File: src/rtl/vigenere_stream_decryptor.sv
// Receive-side Vigenere decryptor with valid/ready on both sides and one output register stage.
// The key position advances only on letters. Case is preserved and non-letters pass through.
// Ports:
//   clock, resetN   rising-edge clock, asynchronous active-low reset
//   keyInput        key string; char 0 in the top byte
//   keyLength       key chars in use (0 or >KEY_CHARS selects KEY_CHARS)
//   load            key-load strobe; flushes any pending output
//   inValid/inReady/chipherChar       ciphertext input handshake (inReady is combinational)
//   outValid/outReady/decryptedChar   plaintext output handshake (registered)
//   keyIndex        key position applied to the next letter
//   keyError        last load held a used key char outside 'A'..'Z'
module vigenere_stream_decryptor #(
  parameter int unsigned KEY_CHARS = 10,
  parameter int unsigned LEN_W     = 4
) (
  input  logic                   clock,
  input  logic                   resetN,
  input  logic [8*KEY_CHARS-1:0] keyInput,
  input  logic [LEN_W-1:0]       keyLength,
  input  logic                   load,
  input  logic                   inValid,
  output logic                   inReady,
  input  logic [7:0]             chipherChar,
  output logic                   outValid,
  input  logic                   outReady,
  output logic [7:0]             decryptedChar,
  output logic [LEN_W-1:0]       keyIndex,
  output logic                   keyError
);

  localparam int unsigned SHIFT_W = 5;
  localparam int unsigned SUM_W   = 6;

  typedef enum logic {IDLE, RUN} stateT;

  stateT state;
  stateT stateNext;

  logic [SHIFT_W-1:0] keyShift [KEY_CHARS];
  logic [LEN_W-1:0]   keyLen;

  logic [LEN_W-1:0]   effLen;
  logic [SHIFT_W-1:0] loadShift [KEY_CHARS];
  logic               loadBad;

  logic [SHIFT_W-1:0] curShift;
  logic               isUp;
  logic               isLow;
  logic [SHIFT_W-1:0] letterOff;
  logic [SUM_W-1:0]   shiftSum;
  logic [SUM_W-1:0]   shiftMod;
  logic [7:0]         decoded;
  logic [LEN_W-1:0]   keyIndexInc;
  logic               transfer;

  function automatic logic isUpper(input logic [7:0] b);
    return (b >= 8'd65) && (b <= 8'd90);
  endfunction

  function automatic logic isLower(input logic [7:0] b);
    return (b >= 8'd97) && (b <= 8'd122);
  endfunction

  // State register
  always_ff @(posedge clock or negedge resetN) begin
    if (!resetN) begin
      state <= IDLE;
    end else begin
      state <= stateNext;
    end
  end

  // Next state and input-side ready
  always_comb begin
    stateNext = state;
    inReady   = 1'b0;
    case (state)
      IDLE: begin
        if (load) stateNext = RUN;
      end
      RUN: begin
        stateNext = RUN;
        inReady   = ~load & (~outValid | outReady);
      end
      default: stateNext = IDLE;
    endcase
  end

  assign transfer = inValid & inReady;

  // Key decode for a load: effective length, per-char shift, bad-char detection over used chars
  always_comb begin
    effLen  = ((keyLength == '0) || (keyLength > LEN_W'(KEY_CHARS))) ? LEN_W'(KEY_CHARS) : keyLength;
    loadBad = 1'b0;
    for (int unsigned i = 0; i < KEY_CHARS; i++) begin
      loadShift[i] = isUpper(keyInput[8*(KEY_CHARS-1-i) +: 8])
                     ? SHIFT_W'(keyInput[8*(KEY_CHARS-1-i) +: 8] - 8'd65)
                     : '0;
      if (!isUpper(keyInput[8*(KEY_CHARS-1-i) +: 8]) && (LEN_W'(i) < effLen)) begin
        loadBad = 1'b1;
      end
    end
  end

  // Select the shift for the current key position
  always_comb begin
    curShift = '0;
    for (int unsigned i = 0; i < KEY_CHARS; i++) begin
      if (keyIndex == LEN_W'(i)) curShift = keyShift[i];
    end
  end

  // Letter decode: offset + 26 - shift lies in 1..51, so one conditional subtract gives the mod
  always_comb begin
    isUp      = isUpper(chipherChar);
    isLow     = isLower(chipherChar);
    letterOff = isUp ? SHIFT_W'(chipherChar - 8'd65) : SHIFT_W'(chipherChar - 8'd97);
    shiftSum  = SUM_W'(letterOff) + SUM_W'(26) - SUM_W'(curShift);
    shiftMod  = (shiftSum >= SUM_W'(26)) ? (shiftSum - SUM_W'(26)) : shiftSum;
    if (isUp) begin
      decoded = 8'd65 + 8'(shiftMod);
    end else if (isLow) begin
      decoded = 8'd97 + 8'(shiftMod);
    end else begin
      decoded = chipherChar;
    end
    keyIndexInc = (keyIndex == (keyLen - LEN_W'(1))) ? '0 : (keyIndex + LEN_W'(1));
  end

  // Key storage, output register and key position
  always_ff @(posedge clock or negedge resetN) begin
    if (!resetN) begin
      for (int unsigned i = 0; i < KEY_CHARS; i++) keyShift[i] <= '0;
      keyLen        <= '0;
      keyIndex      <= '0;
      keyError      <= 1'b0;
      outValid      <= 1'b0;
      decryptedChar <= 8'h00;
    end else if (load) begin
      for (int unsigned i = 0; i < KEY_CHARS; i++) keyShift[i] <= loadShift[i];
      keyLen   <= effLen;
      keyIndex <= '0;
      keyError <= loadBad;
      outValid <= 1'b0;
    end else if (transfer) begin
      decryptedChar <= decoded;
      outValid      <= 1'b1;
      if (isUp || isLow) keyIndex <= keyIndexInc;
    end else if (outReady) begin
      outValid <= 1'b0;
    end
  end

endmodule

File: config.mk
export PLATFORM = asap7
export DESIGN_NAME = vigenere_stream_decryptor
export DESIGN_NICKNAME = d
export VERILOG_FILES = /design/src/rtl/vigenere_stream_decryptor.sv
export SDC_FILE = /design/constraint.sdc
export NUM_CORES = 1
export LEC_CHECK = 0
export BUFFER_PORTS_ARGS = -buffer_cell BUFx2_ASAP7_75t_R
export CORE_MARGIN = 2
export CORE_UTILIZATION = 52
export CORNER = BC
export CTS_CLUSTER_DIAMETER = 50
export CTS_CLUSTER_SIZE = 28
export DETAILED_ROUTE_END_ITERATION = 10
export HOLD_SLACK_MARGIN = 8.0
export MAX_ROUTING_LAYER = M5
export PLACE_DENSITY = 0.88
export SETUP_SLACK_MARGIN = 10.0
export SLEW_MARGIN = 15
export SYNTH_ARGS = -nofsm -noshare
export SYNTH_HDL_FRONTEND = slang
export SYNTH_SLANG_ARGS = --single-unit
File: constraint.sdc
# times in ps, capacitances in fF
create_clock -name clock -period 326 [get_ports clock]
set_input_delay 0 -clock clock [delete_from_list [all_inputs] [get_ports clock]]
set_output_delay 0 -clock clock [all_outputs]
set_load 1 [all_outputs]
Word-level counts from Yosys, hierarchy flattened
Index checks and enable logic that the tools add are counted.

word-level totals
  flip-flop bits (word level) = 69
  output and inout port bits = 15
  logic and storage cells = 173

operators by class
  add/subtract/negate cells = 19
  magnitude comparators = 36
  equal/unequal tests = 10
  muxes and demuxes = 45
  bitwise operators = 6
  reduce and logical (&&, ||, !) cells = 41

operators with widths
  operator                                                        number
  two-way mux 5 bit                                               21
  >= comparator 8 x 7 -> 1 bit, second input constant             12
  less-or-equal comparator 8 x 7 -> 1 bit, second input constant  12
  subtractor 5 x 1 -> 5 bit, second input constant                12
  logical AND 1 bit                                               22
  two-way mux 4 bit                                               5
  adder 7 x 6 -> 8 bit, first input constant                      2
  equality test 4 x 3 -> 1 bit, second input constant             4
  less-than comparator 3 x 4 -> 1 bit, first input constant       4
  two-way mux 8 bit                                               2
  two-way mux 1 bit                                               15
  zero test 1 bit                                                 10
  equality test 4 x 2 -> 1 bit, second input constant             2
  equality test 4 bit, second input constant                      2
  zero test 4 bit                                                 2
  less-than comparator 1 x 4 -> 1 bit, first input constant       2
  less-than comparator 2 x 4 -> 1 bit, first input constant       2
  less-than comparator 4 bit, first input constant                2
  adder 5 x 5 -> 6 bit, second input constant                     1
  >= comparator 6 x 5 -> 1 bit, second input constant             1
  two-way mux 6 bit                                               1
  subtractor 6 x 5 -> 6 bit                                       1
  subtractor 6 x 5 -> 6 bit, second input constant                1
  adder 4 x 1 -> 4 bit, second input constant                     1
  12 further kinds                                                18

Depth between registers and ports, before layout
Gate-level depths: netlist of run 1.

  depth after elaboration = 17
  depth in mapped cells = 17

Least setup slack after synthesis of run 1
Ideal clock, no wire load.

  path type = register to register
  from = register keyIndex[0]
  to = register decryptedChar[4]
  setup time = 15.4 ps
  data arrival time = 349.4 ps
  data required time = 310.6 ps
  path slack = -38.8 ps
  stages on the path, launching flop included = 17
  buffers on the path = 1
  period minus slack after synthesis = 364.8 ps
  cell sequence = DFFASRHQNx1 BUFx6f AND2x2 AO32x1 NAND2x1 AND4x2 XOR2x1 INVx1 FAx1 INVx1 MAJx2 AO21x2 AND2x2 OR3x1 OA211x2 OR3x1 AOI22x1

on the way
  cells in the longest elaborated chain, start to end = 17
  elaborated cells between the ends (all ways) = 28
  those cells by class = 4 x add/sub; 1 x order compare; 9 x eq/ne; 13 x mux; 1 x reduce/logical

RTL lines
  what                                                                              line  source
  start, declared                                                                   27    output logic [LEN_W-1:0] keyIndex,
  start signal, assigned                                                            148   if (isUp || isLow) keyIndex <= keyIndexInc;
  zero test 4 bit                                                                   109   if (keyIndex == LEN_W'(i)) curShift = keyShift[i];
  two-way mux 5 bit (9 in a row)                                                    109
  two-way mux 5 bit (*)                                                             109
  subtractor 6 x 5 -> 6 bit (*)                                                     118   shiftSum = SUM_W'(letterOff) + SUM_W'(26) - SUM_W'(curShift);
  subtractor 6 x 5 -> 6 bit / >= comparator 6 x 5 -> 1 bit (equally long branches)  119   shiftMod = (shiftSum >= SUM_W'(26)) ? (shiftSum - SUM_W'(26)) : shiftSum;
  two-way mux 6 bit (*)                                                             119
  adder 7 x 6 -> 8 bit                                                              123   decoded = 8'd97 + 8'(shiftMod);
  two-way mux 8 bit                                                                 122   end else if (isLow) begin
  two-way mux 8 bit (*)                                                             120   if (isUp) begin
  end signal, assigned                                                              146   decryptedChar <= decoded;
  end, declared                                                                     26    output logic [7:0] decryptedChar,

Mark *: on every way between the ends. The rest lies on a longest branch, timed or not.
A chain may end at the register's enable or synchronous reset.

Worst setup path after layout of run 1
  from = register keyIndex[2]
  to = register decryptedChar[4]

Same word-level chain as after synthesis.

==> metrics, run 1 <==
Antenna diodes=0; HP Class=in2reg; Final Setup Violations=7; via density per instance=6.85; clock root buffer master=BUFx4; Gate Count Post-Synth=619; # DRC=0; Synth Cell Area=81.3 um^2; Detail Placement HPWL=1.47 mm; Avg WL per Cell=2.08 um; nature of the critical path startpoint=flip-flop; first-pass GRT wire length=3.45 mm; fraction of layout cells with a size suffix above 1=52.2%; CTS Sinks=69; fmax=2.78 GHz; Clk pin slew, worst setup/hold paths=16 ps; PwrDens=8460 nW/um^2; Pins Over Slew Limit=0; WS Path Type=reg2reg; Placeable Area=151 um^2; Crit path arrival time=393 ps; Avg Cell Area, Syn=0.131 um^2; Peak VDD IR=0.00269 V; FF/Latch Area=26.2 um^2; antenna viol nets, final=0; Die H=16.5 um; DRT Pass-1 Iters=4; Max Cap Viol=0; area of the multi-input gates=49.9 um^2; # port buffers=111; Final Cycle Share=110%; final hold violations=0; Seq/Total Area, Yosys=32.2%; vias in the first global route=7282; Lkg Pwr=73.6 nW; I/O pin cnt=112; dpl ws=-34.2 ps; gr usage total=12.8%; largest net degree at the start of global routing=70; Num CTS Buffers=9; Crit Path Max Fanout=10; Worst-Margin Slew=241 ps; CTS H-tree lvls=3; Max-slew headroom=24.7%; total congestion overflow=0; required time of the worst setup path=359 ps; Final Util=78.8%; DIE AREA=272 um^2; setup ws final=-33.3 ps; Clock Latency Late Sink=49 ps; Iter 0 DRT Violations=273; CTS max path bufs=2; Die Span X=16.5 um; CTS tree=built; Placer Congestion=0.669; outcome=complete, but fails checks; setup tns final=-185 ps; #FFs+latches synth=69; Initial Util=53.9%; Area Overhead vs Synth=46.3%; # nets final=1196; failing checks=setup timing; via count=8166; Layout Skew=3.50 ps; minimum clock period=359 ps; Std-Cell Rows=45; top_reg_cell synth=DFFASRHQNx1; fillcell total=580; largest cells by area after synthesis=DFFASRHQNx1 (32%), OR3x1 (8.3%), OAI21x1 (8.2%); critical path capture point type=flip-flop; Yosys cell types=48; Syn. warnings=1; Synth top area share=32.2%; Synth area leader=DFFASRHQNx1; Routed WL=2.49 mm; Post-synth ARST share=100%; unrepaired setup endpoints after global routing=true
[synth_stat cells (2+ instances only)]
cell / number
DFFASRHQNx1: 69
MAJx2: 3
OR3x1: 77
XOR2x1: 2
AO31x2: 4
OR4x1: 12
AND2x2: 28
OAI21x1: 57
XOR2x2: 25
BUFx4f: 3
NAND3x1: 4
OA21x2: 13
OR2x2: 20
OA33x2: 3
OA211x2: 5
NOR2x1: 23
NAND2x1: 23
NAND2x2: 2
AND3x1: 24
OA31x2: 2
AOI21x1: 20
AO32x1: 6
AO21x1: 56
OA22x2: 3
XNOR2x2: 7
AOI211x1: 4
BUFx2: 23
OAI22x1: 5
AO221x1: 2
AOI22x1: 4
AND4x1: 12
BUFx6f: 3
INVx2: 3
AO22x1: 2
XNOR2x1: 2
AO211x2: 2
INVx1: 55
[where the power goes]
part	leakage (nW)	switching [W]	internal [W]	total, W
clock	1.47	0.000121	0.000128	0.000249
sequential	7.38	0.0000160	0.000237	0.000253
combinational	64.7	0.000236	0.000269	0.000505
total	73.6	0.000373	0.000633	0.00101
[worst paths after layout]
path	startpoint	to	slack [ps]	cells after the start
setup / recovery	keyIndex[2]	decryptedChar[4]	-33	16
hold / removal	chipherChar[5]	decryptedChar[5]	8	6
setup reg to reg	keyIndex[2]	decryptedChar[4]	-33	16
hold reg to reg	state	state	38	1
max in group asynchronous	resetN	keyError	267	2
min in group asynchronous	resetN	decryptedChar[4]	9	2
[state kept, by name, indices dropped and copies added (netlist names)]
signal         flops
outValid           1
keyShift          50
state              1
keyLen             4
keyIndex           4
keyError           1
decryptedChar      8
[what timing repair did]
item / 4_1_cts / 5_1_grt
hold endpoints to repair: 107 / 37
hold buffers: 191 / 68
setup buffers: 3 / 0
pin swaps: 2 / 0
gates resized for setup: 5 / 0
endpoints found under the setup margin: 7 / 7
[worst max-delay path, cell delays in order, from the launching register on]
cell         delay [ps]
DFFASRHQNx1          43
BUFx6f               20
INVx2                15
AO211x2              23
AND3x1               19
AND4x2               30
XOR2x1               20
INVx2                 8
FAx1                 16
INVx1                11
MAJx2                24
AO21x2               22
AND2x4               15
OR3x1                18
OA211x2              25
OR3x1                21
AOI22x1              11
[kinds of logic (layout without fill, tap and decap cells)]
kind of cell | count (synthesis) | count (layout) | share of synthesized area (%)
and+or+nand+nor | 230 | 230 | 26.2
AOI/OAI and AO/OA | 189 | 189 | 26.9
buffers and inverters | 90 | 505 | 6.73
DFF | 69 | 69 | 32.2
xor gates and xnor gates | 36 | 36 | 7.17
adders and majority gates | 4 | 4 | 0.735
other | 1 | 69 | 0.0538
[placed cells by master (no fill, tap or decap), types with 24 or more instances in the layout]
cell / Yosys / layout
BUFx2: 23 / 371
OAI21x1: 57 / 57
AND3x1: 24 / 24
XOR2x2: 25 / 25
INVx1: 55 / 54
BUFx3: 1 / 54
AND2x2: 28 / 26
DFFASRHQNx1: 69 / 69
OR3x1: 77 / 77
AO21x1: 56 / 56
TIEHIx1: 1 / 69
[per-stage QoR]
stage / cell area, um^2 / cells / hold slack [ps] / total power (W)
6_report: 119 / 1192 / 8.42 / 0.00101
5_1_grt: 119 / 1192 / 8.71 / 0.00103
4_1_cts: 114 / 1124 / -16.6 / 0.000975
3_5_place_dp: 97.8 / 915 / 11.8 / 0.000691
3_3_place_gp: 97.8 / 915 / 11.2 / 0.000685
2_1_floorplan: 84.5 / 687 / -16.9 / 0.000570
[routing by layer]
| metal | wire length (um) | GRT usage [%] | vias to the layer above |
|---|---|---|---|
| M1 | - | - | 3054 |
| M2 | 717 | 18.7 | 4287 |
| M3 | 1330 | 21.7 | 710 |
| M4 | 280 | 3.51 | 115 |
| M5 | 161 | 3.88 | 0 |
| M6 | 0 | - | 0 |
| M7 | 0 | - | - |
[layout make-up]
class                      instances  area share (%)
clock buffer                      13            1.37
clock inverter                     2           0.147
inverter                          59            2.27
multi-input combinational        459            42.0
sequential                        69            22.0
tap                               90            2.21
tie                               69            2.54
timing repair buffer             431            27.5
Power figures use the tool's default switching activity.
==> run 2, diff against run 1 <==
--- a/config.mk
+++ b/config.mk
@@ -5,9 +5,10 @@
 export SDC_FILE = /design/constraint.sdc
 export NUM_CORES = 1
 export LEC_CHECK = 0
+export ABC_AREA = 1
 export BUFFER_PORTS_ARGS = -buffer_cell BUFx2_ASAP7_75t_R
 export CORE_MARGIN = 2
-export CORE_UTILIZATION = 52
+export CORE_UTILIZATION = 53
 export CORNER = BC
 export CTS_CLUSTER_DIAMETER = 50
 export CTS_CLUSTER_SIZE = 28
==> metrics, run 2 <==
gr usage total=15.5% (+2.7 points); critical path capture point type=flip-flop; CTS Sinks=69 (unchanged); Placed Area=114 um^2 (+17%); clock share of power=25.2% (+0.5 points); max FFs per register=50 (unchanged); most frequent cells in the layout=BUFx2 (386), INVx1 (141), BUFx3 (91); Commonest cells post-synth=INVx1 (143), NOR2x1 (74), DFFASRHQNx1 (69); Synth top area share=28.2% (-4.0 points); failing checks=setup timing; FF/Latch Area=26.2 um^2 (unchanged); fraction of layout cells with a size suffix above 1=47.1% (-5.1 points); # nets final=1403 (+17%); worst reg2reg setup slack=-70 ps (-37 ps); Synth Cell Area=92.7 um^2 (+14%); fillcell total=545 (-6.0%); Die H=17.2 um (+4.4%); Synth area leader=DFFASRHQNx1; Lkg Pwr=82.3 nW (+12%); commonest non-fill, non-tap cell in the layout=BUFx2; Iter 0 DRT Violations=224 (-18%); Placeable Area=170 um^2 (+13%); Gate Count Post-Synth=751 (+21%); Std-Cell Rows=48 (+6.7%); largest cells by area after synthesis=DFFASRHQNx1 (28%), NOR2x1 (7.0%), INVx1 (6.7%); R2R depth=22 (+6); Syn. warnings=1 (unchanged); total congestion overflow=0 (unchanged); R2R Path Start=keyIndex[2]; # DRC=0 (unchanged); Crit Path Max Fanout=4 (-6); minimum clock period=396 ps (+36.8 ps); final hold violations=0 (unchanged); Final Setup Violations=7 (unchanged); Final Cycle Share=122% (+11 points); DRT Pass-1 Iters=4 (unchanged); Clock Latency Late Sink=51 ps (+2 ps); Net Sw Frac=42.2% (+5.1 points); HP Class=in2reg; Placer Congestion=0.674 (+0.70%); Die Span X=17.2 um (+4.4%); Avg WL per Cell=2.38 um (+14%); Max-slew headroom=34.3% (+9.6 points); Reg with most FFs=keyShift; Area Overhead vs Synth=47.7%; Worst Hold Endpoint=keyShift[17]; Num CTS Buffers=9 (unchanged); top_reg_cell synth=DFFASRHQNx1; #FFs+latches synth=69 (unchanged); via count=9847 (+21%); vias in the first global route=8782 (+21%); Antenna diodes=0 (unchanged); setup ws final=-70.1 ps (-36.8 ps); DIE AREA=297 um^2 (+9.0%); CTS tree=built; first-pass GRT wire length=4.56 mm (+32%); largest net degree at the start of global routing=57 (-19%); Max Cap Viol=0 (unchanged); Min-Delay Path Depth=6 (unchanged); CTS max path bufs=2 (unchanged); Routed WL=3.34 mm (+35%); Worst-Margin Slew=210 ps (-30.7 ps); Crit path arrival time=432 ps (+40 ps); nature of the critical path startpoint=flip-flop; Yosys cell types=39 (-19%); PwrDens=7030 nW/um^2 (-17%); CTS H-tree lvls=3 (unchanged); clock root buffer master=BUFx4; NetSw=0.000406 W (+8.9%); Layout Skew=4.05 ps (+0.550 ps); R2R Path End=decryptedChar[4]; antenna viol nets, final=0 (unchanged); Avg Cell Area, Syn=0.123 um^2 (-6.0%); required time of the worst setup path=362 ps (+3 ps); Initial Util=54.5% (+0.65 points); Int Power=0.000556 W (-12%); cell with the most instances after synthesis=INVx1; # port buffers=111 (unchanged); outcome=complete, but fails checks; via density per instance=7.00 (+2.2%); register share of total power=24.7% (-0.4 points); Detail Placement HPWL=1.77 mm (+21%); fmax=2.52 GHz (-9.3%); crit-path cells=BUFx3 > INVx8 > NAND2x2 > NOR2x2 > NAND2x2 > INVx2 > NOR2x1 > NAND2x1 > NOR3x1 > OAI21x1 > FAx1 > INVx1 > OAI21x1 > OAI21x1 > AOI21x1 > OAI21x1 > BUFx3 > XOR2x2 > NOR2x2 > NAND2x1 > AOI21x1 > OAI21x1; Buf/Inv on CP=5 (+1); WS Path Type=reg2reg; Final Instance Area=137 um^2 (+15%); Clk pin slew, worst setup/hold paths=21 ps (+5 ps); CP max-delay cell=DFFASRHQNx1; CP top delay family=simple AND/OR/NAND/NOR gates; hold path start=keyInput[26]; Post-synth ARST share=100% (unchanged); I/O pin cnt=112 (unchanged); dpl ws=-51.7 ps (-17.5 ps); setup tns final=-453 ps (-269 ps); Top Registers=keyShift x50, decryptedChar x8; Peak VDD IR=0.00251 V (-6.8%); Comb power frac=50.2% (about the same); Pins Over Slew Limit=0 (unchanged); Seq/Total Area, Yosys=28.2% (-4.0 points); most frequent CP cell=OAI21x1; CP max stage delay=51 ps (+8 ps); unrepaired setup endpoints after global routing=true; Design Power=0.000963 W (-4.3%); area of the multi-input gates=57.5 um^2 (+15%)
## run 2: changes by cell type after synthesis, moves of 21 or more
cell	before	now
NOR2x1	23	74
NOR3x1	0	21
INVx1	55	143
NAND2x1	23	67
OAI22x1	5	29
OR3x1	77	4
## run 2: power by group through the flow
| stage | Sequential, W | Combinational [W] | Clock (W) |
|---|---|---|---|
| floorplan | 0.000241 | 0.000272 | 0 |
| global placement | 0.000242 | 0.000378 | 0 |
| detailed placement | 0.000243 | 0.000383 | 0 |
| CTS | 0.000237 | 0.000450 | 0.000231 |
| global route | 0.000238 | 0.000497 | 0.000246 |
| finish | 0.000237 | 0.000483 | 0.000242 |
## run 2: worst min-delay path, stage by stage
cell and delay (ps):
BUFx2 10, INVx1 11, XOR2x2 19, NOR2x1 6, AO22x1 13, BUFx2 13
## run 2: per-stage QoR
stage | hold slack, ps | cells | utilization, %
2_1_floorplan | -16.9 | 819 | -
3_3_place_gp | 8.86 | 1105 | 67.1
3_5_place_dp | 9.23 | 1105 | 67.1
4_1_cts | -13.5 | 1357 | 78.4
5_1_grt | 7.82 | 1406 | 80.5
6_report | 9.15 | 1406 | 80.5
## run 2: cells by family (layout without fill, tap and decap cells)
logic type	Yosys count	count (layout)	synth area share, %
AO/OA/AOI/OAI	202	202	24.6
XOR/XNOR	25	25	4.34
adder cells (fa/ha/maj)	1	1	0.220
buffers and inverters	171	662	9.84
flip-flops	69	69	28.2
other	1	69	0.0472
AND/OR/NAND/NOR	282	282	32.7
## run 2: metal layers
layer	part of all wire (%)	up-vias	wire (um)	GRT usage, %
M4	12	143	406	3.60
M6	0	0	0	-
M7	0	-	0	-
M1	-	3496	-	-
M5	3.8	0	127	3.78
M3	55	1031	1850	27.5
M2	29	5177	957	22.3
## run 2: area by class of cell
class	instances	area share, %
multi-input cells	510	42.0
inverters	153	5.21
well taps	96	2.04
repair buffers	493	28.1
clock inverters	6	0.543
clock buffers	10	0.841
tie cells	69	2.20
flip-flops and latches	69	19.1
## run 2: worst max path at each step
stage	startpoint	endpoint	cells past startpoint
finish	keyIndex[2]	decryptedChar[4]	22
global route	keyIndex[1]	decryptedChar[6]	20
CTS	keyIndex[0]	decryptedChar[4]	21
detailed placement	keyIndex[1]	decryptedChar[6]	21
global placement	keyIndex[1]	decryptedChar[6]	21
floorplan	keyIndex[2]	decryptedChar[6]	20
## run 2: timing repair
action	4_1_cts	5_1_grt
hold buffers	228	47
pin swaps	10	12
hold endpoints to repair	111	36
gates resized for setup	2	1
setup buffers	8	2
setup endpoints to repair	7	7
==> run 3, diff against run 2 <==
==> config.mk (replaced) <==
export PLATFORM = asap7
export DESIGN_NAME = vigenere_stream_decryptor
export DESIGN_NICKNAME = d
export VERILOG_FILES = /design/src/rtl/vigenere_stream_decryptor.sv
export SDC_FILE = /design/constraint.sdc
export NUM_CORES = 1
export LEC_CHECK = 0
export ABC_AREA = 0
export BUFFER_PORTS_ARGS = -buffer_cell BUFx2_ASAP7_75t_R
export CORE_MARGIN = 2
export CORE_UTILIZATION = 52
export CORNER = BC
export CTS_CLUSTER_DIAMETER = 50
export CTS_CLUSTER_SIZE = 28
export DETAILED_ROUTE_END_ITERATION = 10
export MAX_ROUTING_LAYER = M5
export PLACE_DENSITY = 0.88
export SETUP_SLACK_MARGIN = 10.0
export SYNTH_ARGS = -nofsm -noshare
export SYNTH_HDL_FRONTEND = slang
export SYNTH_SLANG_ARGS = --single-unit
==> metrics, run 3 (synthesis results as in run 1) <==
DIE AREA=272 um^2 (-8.2%); CTS H-tree lvls=3 (unchanged); setup tns final=-172 ps (+281 ps); outcome=complete, but fails checks; Die H=16.5 um (-4.2%); setup ws final=-31.0 ps (+39.1 ps); Final Util=76.7% (-3.9 points); critical path capture point type=flip-flop; HP Class=in2async; R2R Path Start=keyIndex[1]; most frequent cells in the layout=BUFx2 (326), OR3x1 (77), DFFASRHQNx1 (69), TIEHIx1 (69), OAI21x1 (57); fmax=2.80 GHz (+11%); I/O pin cnt=112 (unchanged); Die Span X=16.5 um (-4.2%); Design Power=0.000985 W (+2.3%); CTS tree=built; final hold violations=4 (+4); Crit Path Max Fanout=13 (+9); Initial Util=53.9% (-0.65 points); gr usage total=12.7% (-2.8 points); Crit path arrival time=390 ps (-42 ps); Placeable Area=151 um^2 (-11%); CTS Sinks=69 (unchanged); # port buffers=111 (unchanged); most frequent CP cell=OR3x1; Std-Cell Rows=45 (-6.3%); minimum clock period=357 ps (-39.1 ps); CP max stage delay=44 ps (-8 ps); failing checks=hold timing, setup timing; vias in the first global route=7338 (-16%); Avg WL per Cell=1.91 um (-20%); WS Path Type=reg2reg; Placer Congestion=0.669 (-0.70%); worst reg2reg setup slack=-31 ps (+39 ps); Reg with most FFs=keyShift; nature of the critical path startpoint=flip-flop; Final Setup Violations=7 (unchanged); required time of the worst setup path=359 ps (-3 ps); dpl ws=-34.2 ps (+17.5 ps); Area Overhead vs Synth=42.3%; Max-slew headroom=26.0% (-8.3 points); Antenna diodes=0 (unchanged); Num CTS Buffers=9 (unchanged); unrepaired setup endpoints after global routing=true; Routed WL=2.19 mm (-35%); Clk pin slew, worst setup/hold paths=18 ps (-3 ps); # DRC=0 (unchanged); Iter 0 DRT Violations=197 (-12%); via density per instance=6.68 (-4.6%); Worst-Margin Slew=237 ps (+26.7 ps); crit-path cells=BUFx6f > NAND2x2 > OR4x1 > AND3x1 > AND4x2 > XOR2x1 > INVx2 > FAx1 > INVx1 > MAJx2 > AO21x2 > AND2x4 > OR3x1 > OA211x2 > OR3x1 > AOI22x1; Pins Over Slew Limit=0 (unchanged); Max Cap Viol=0 (unchanged); # nets final=1151 (-18%); Clock Latency Late Sink=49 ps (-2 ps); R2R depth=16 (-27%); Layout Skew=3.63 ps (-0.414 ps); via count=7664 (-22%); first-pass GRT wire length=3.41 mm (-25%); total congestion overflow=0 (unchanged); DRT Pass-1 Iters=4 (unchanged); commonest non-fill, non-tap cell in the layout=BUFx2; Detail Placement HPWL=1.47 mm (-17%); R2R Path End=decryptedChar[4]; PwrDens=8510 nW/um^2 (+21%); antenna viol nets, final=0 (unchanged); max FFs per register=50 (unchanged); final hold slack=-2.04 ps (-11.2 ps); CTS max path bufs=2 (unchanged); Final Cycle Share=110% (-12 points); Lkg Pwr=71.2 nW (-13%); Top Registers=keyShift x50, decryptedChar x8; largest net degree at the start of global routing=70 (+23%); clock root buffer master=BUFx4; fillcell total=609 (+12%); Peak VDD IR=0.00260 V (+3.7%); fraction of layout cells with a size suffix above 1=50.1% (+3.0 points); CP max-delay cell=DFFASRHQNx1
## run 3: per-stage QoR
| stage | std cells | instance area (um^2) |
|---|---|---|
| after floorplan | 687 | 84.5 |
| after global placement | 915 | 97.8 |
| after detailed placement | 915 | 97.8 |
| after CTS | 1120 | 114 |
| after global routing | 1147 | 116 |
| final | 1147 | 116 |
## run 3: cell type report
cell class / instances / area [um^2] / area share [%]
Multi-Input combinational cell: 459 / 50.0 / 43.2
Clock buffer: 13 / 1.63 / 1.41
Clock inverter: 2 / 0.175 / 0.151
Timing Repair Buffer: 386 / 29.4 / 25.4
Inverter: 59 / 2.70 / 2.33
Tie cell: 69 / 3.02 / 2.61
Sequential cell: 69 / 26.2 / 22.6
Tap cell: 90 / 2.62 / 2.27
## run 3: power breakdown
part | total [W] | internal [W] | switching (W)
registers | 0.000252 | 0.000237 | 0.0000156
clock network | 0.000245 | 0.000128 | 0.000117
logic | 0.000487 | 0.000259 | 0.000228
total | 0.000985 | 0.000624 | 0.000360
## run 3: critical path: cells and delay by family (launching register included)
family	cells	cell delay, ps
adder cells (fa/ha/maj)	2	40
AO/OA/AOI/OAI	3	57
flip-flops	1	44
XOR/XNOR	1	20
AND/OR/NAND/NOR	7	135
buffers and inverters	3	41
## run 3: routing by layer
metal / up-vias / global-route usage [%] / wire length (um)
M3: 571 / 21.2 / 1140
M4: 94 / 3.83 / 265
M5: 0 / 3.79 / 123
M2: 4034 / 18.4 / 660
M1: 2965 / - / -
M6: 0 / - / 0
M7: - / - / 0
## run 3: repair_timing
action                                  in CTS  in global routing
endpoints found under the hold margin       63                 12
endpoints found under the setup margin       7                  7
setup buffers                                3                  0
hold buffers                               187                 27
resized for setup                            5                  1
pin swaps                                    2                  0
## run 3: how the worst max path moves through the flow
stage / start / cells after the start / slack [ps] / end
2_1_floorplan: keyIndex[0] / 16 / -30 / decryptedChar[4]
3_3_place_gp: keyIndex[3] / 16 / -30 / decryptedChar[4]
3_5_place_dp: keyIndex[3] / 16 / -34 / decryptedChar[4]
4_1_cts: keyIndex[0] / 16 / -28 / decryptedChar[4]
5_1_grt: keyIndex[0] / 16 / -40 / decryptedChar[4]
6_report: keyIndex[1] / 16 / -31 / decryptedChar[4]
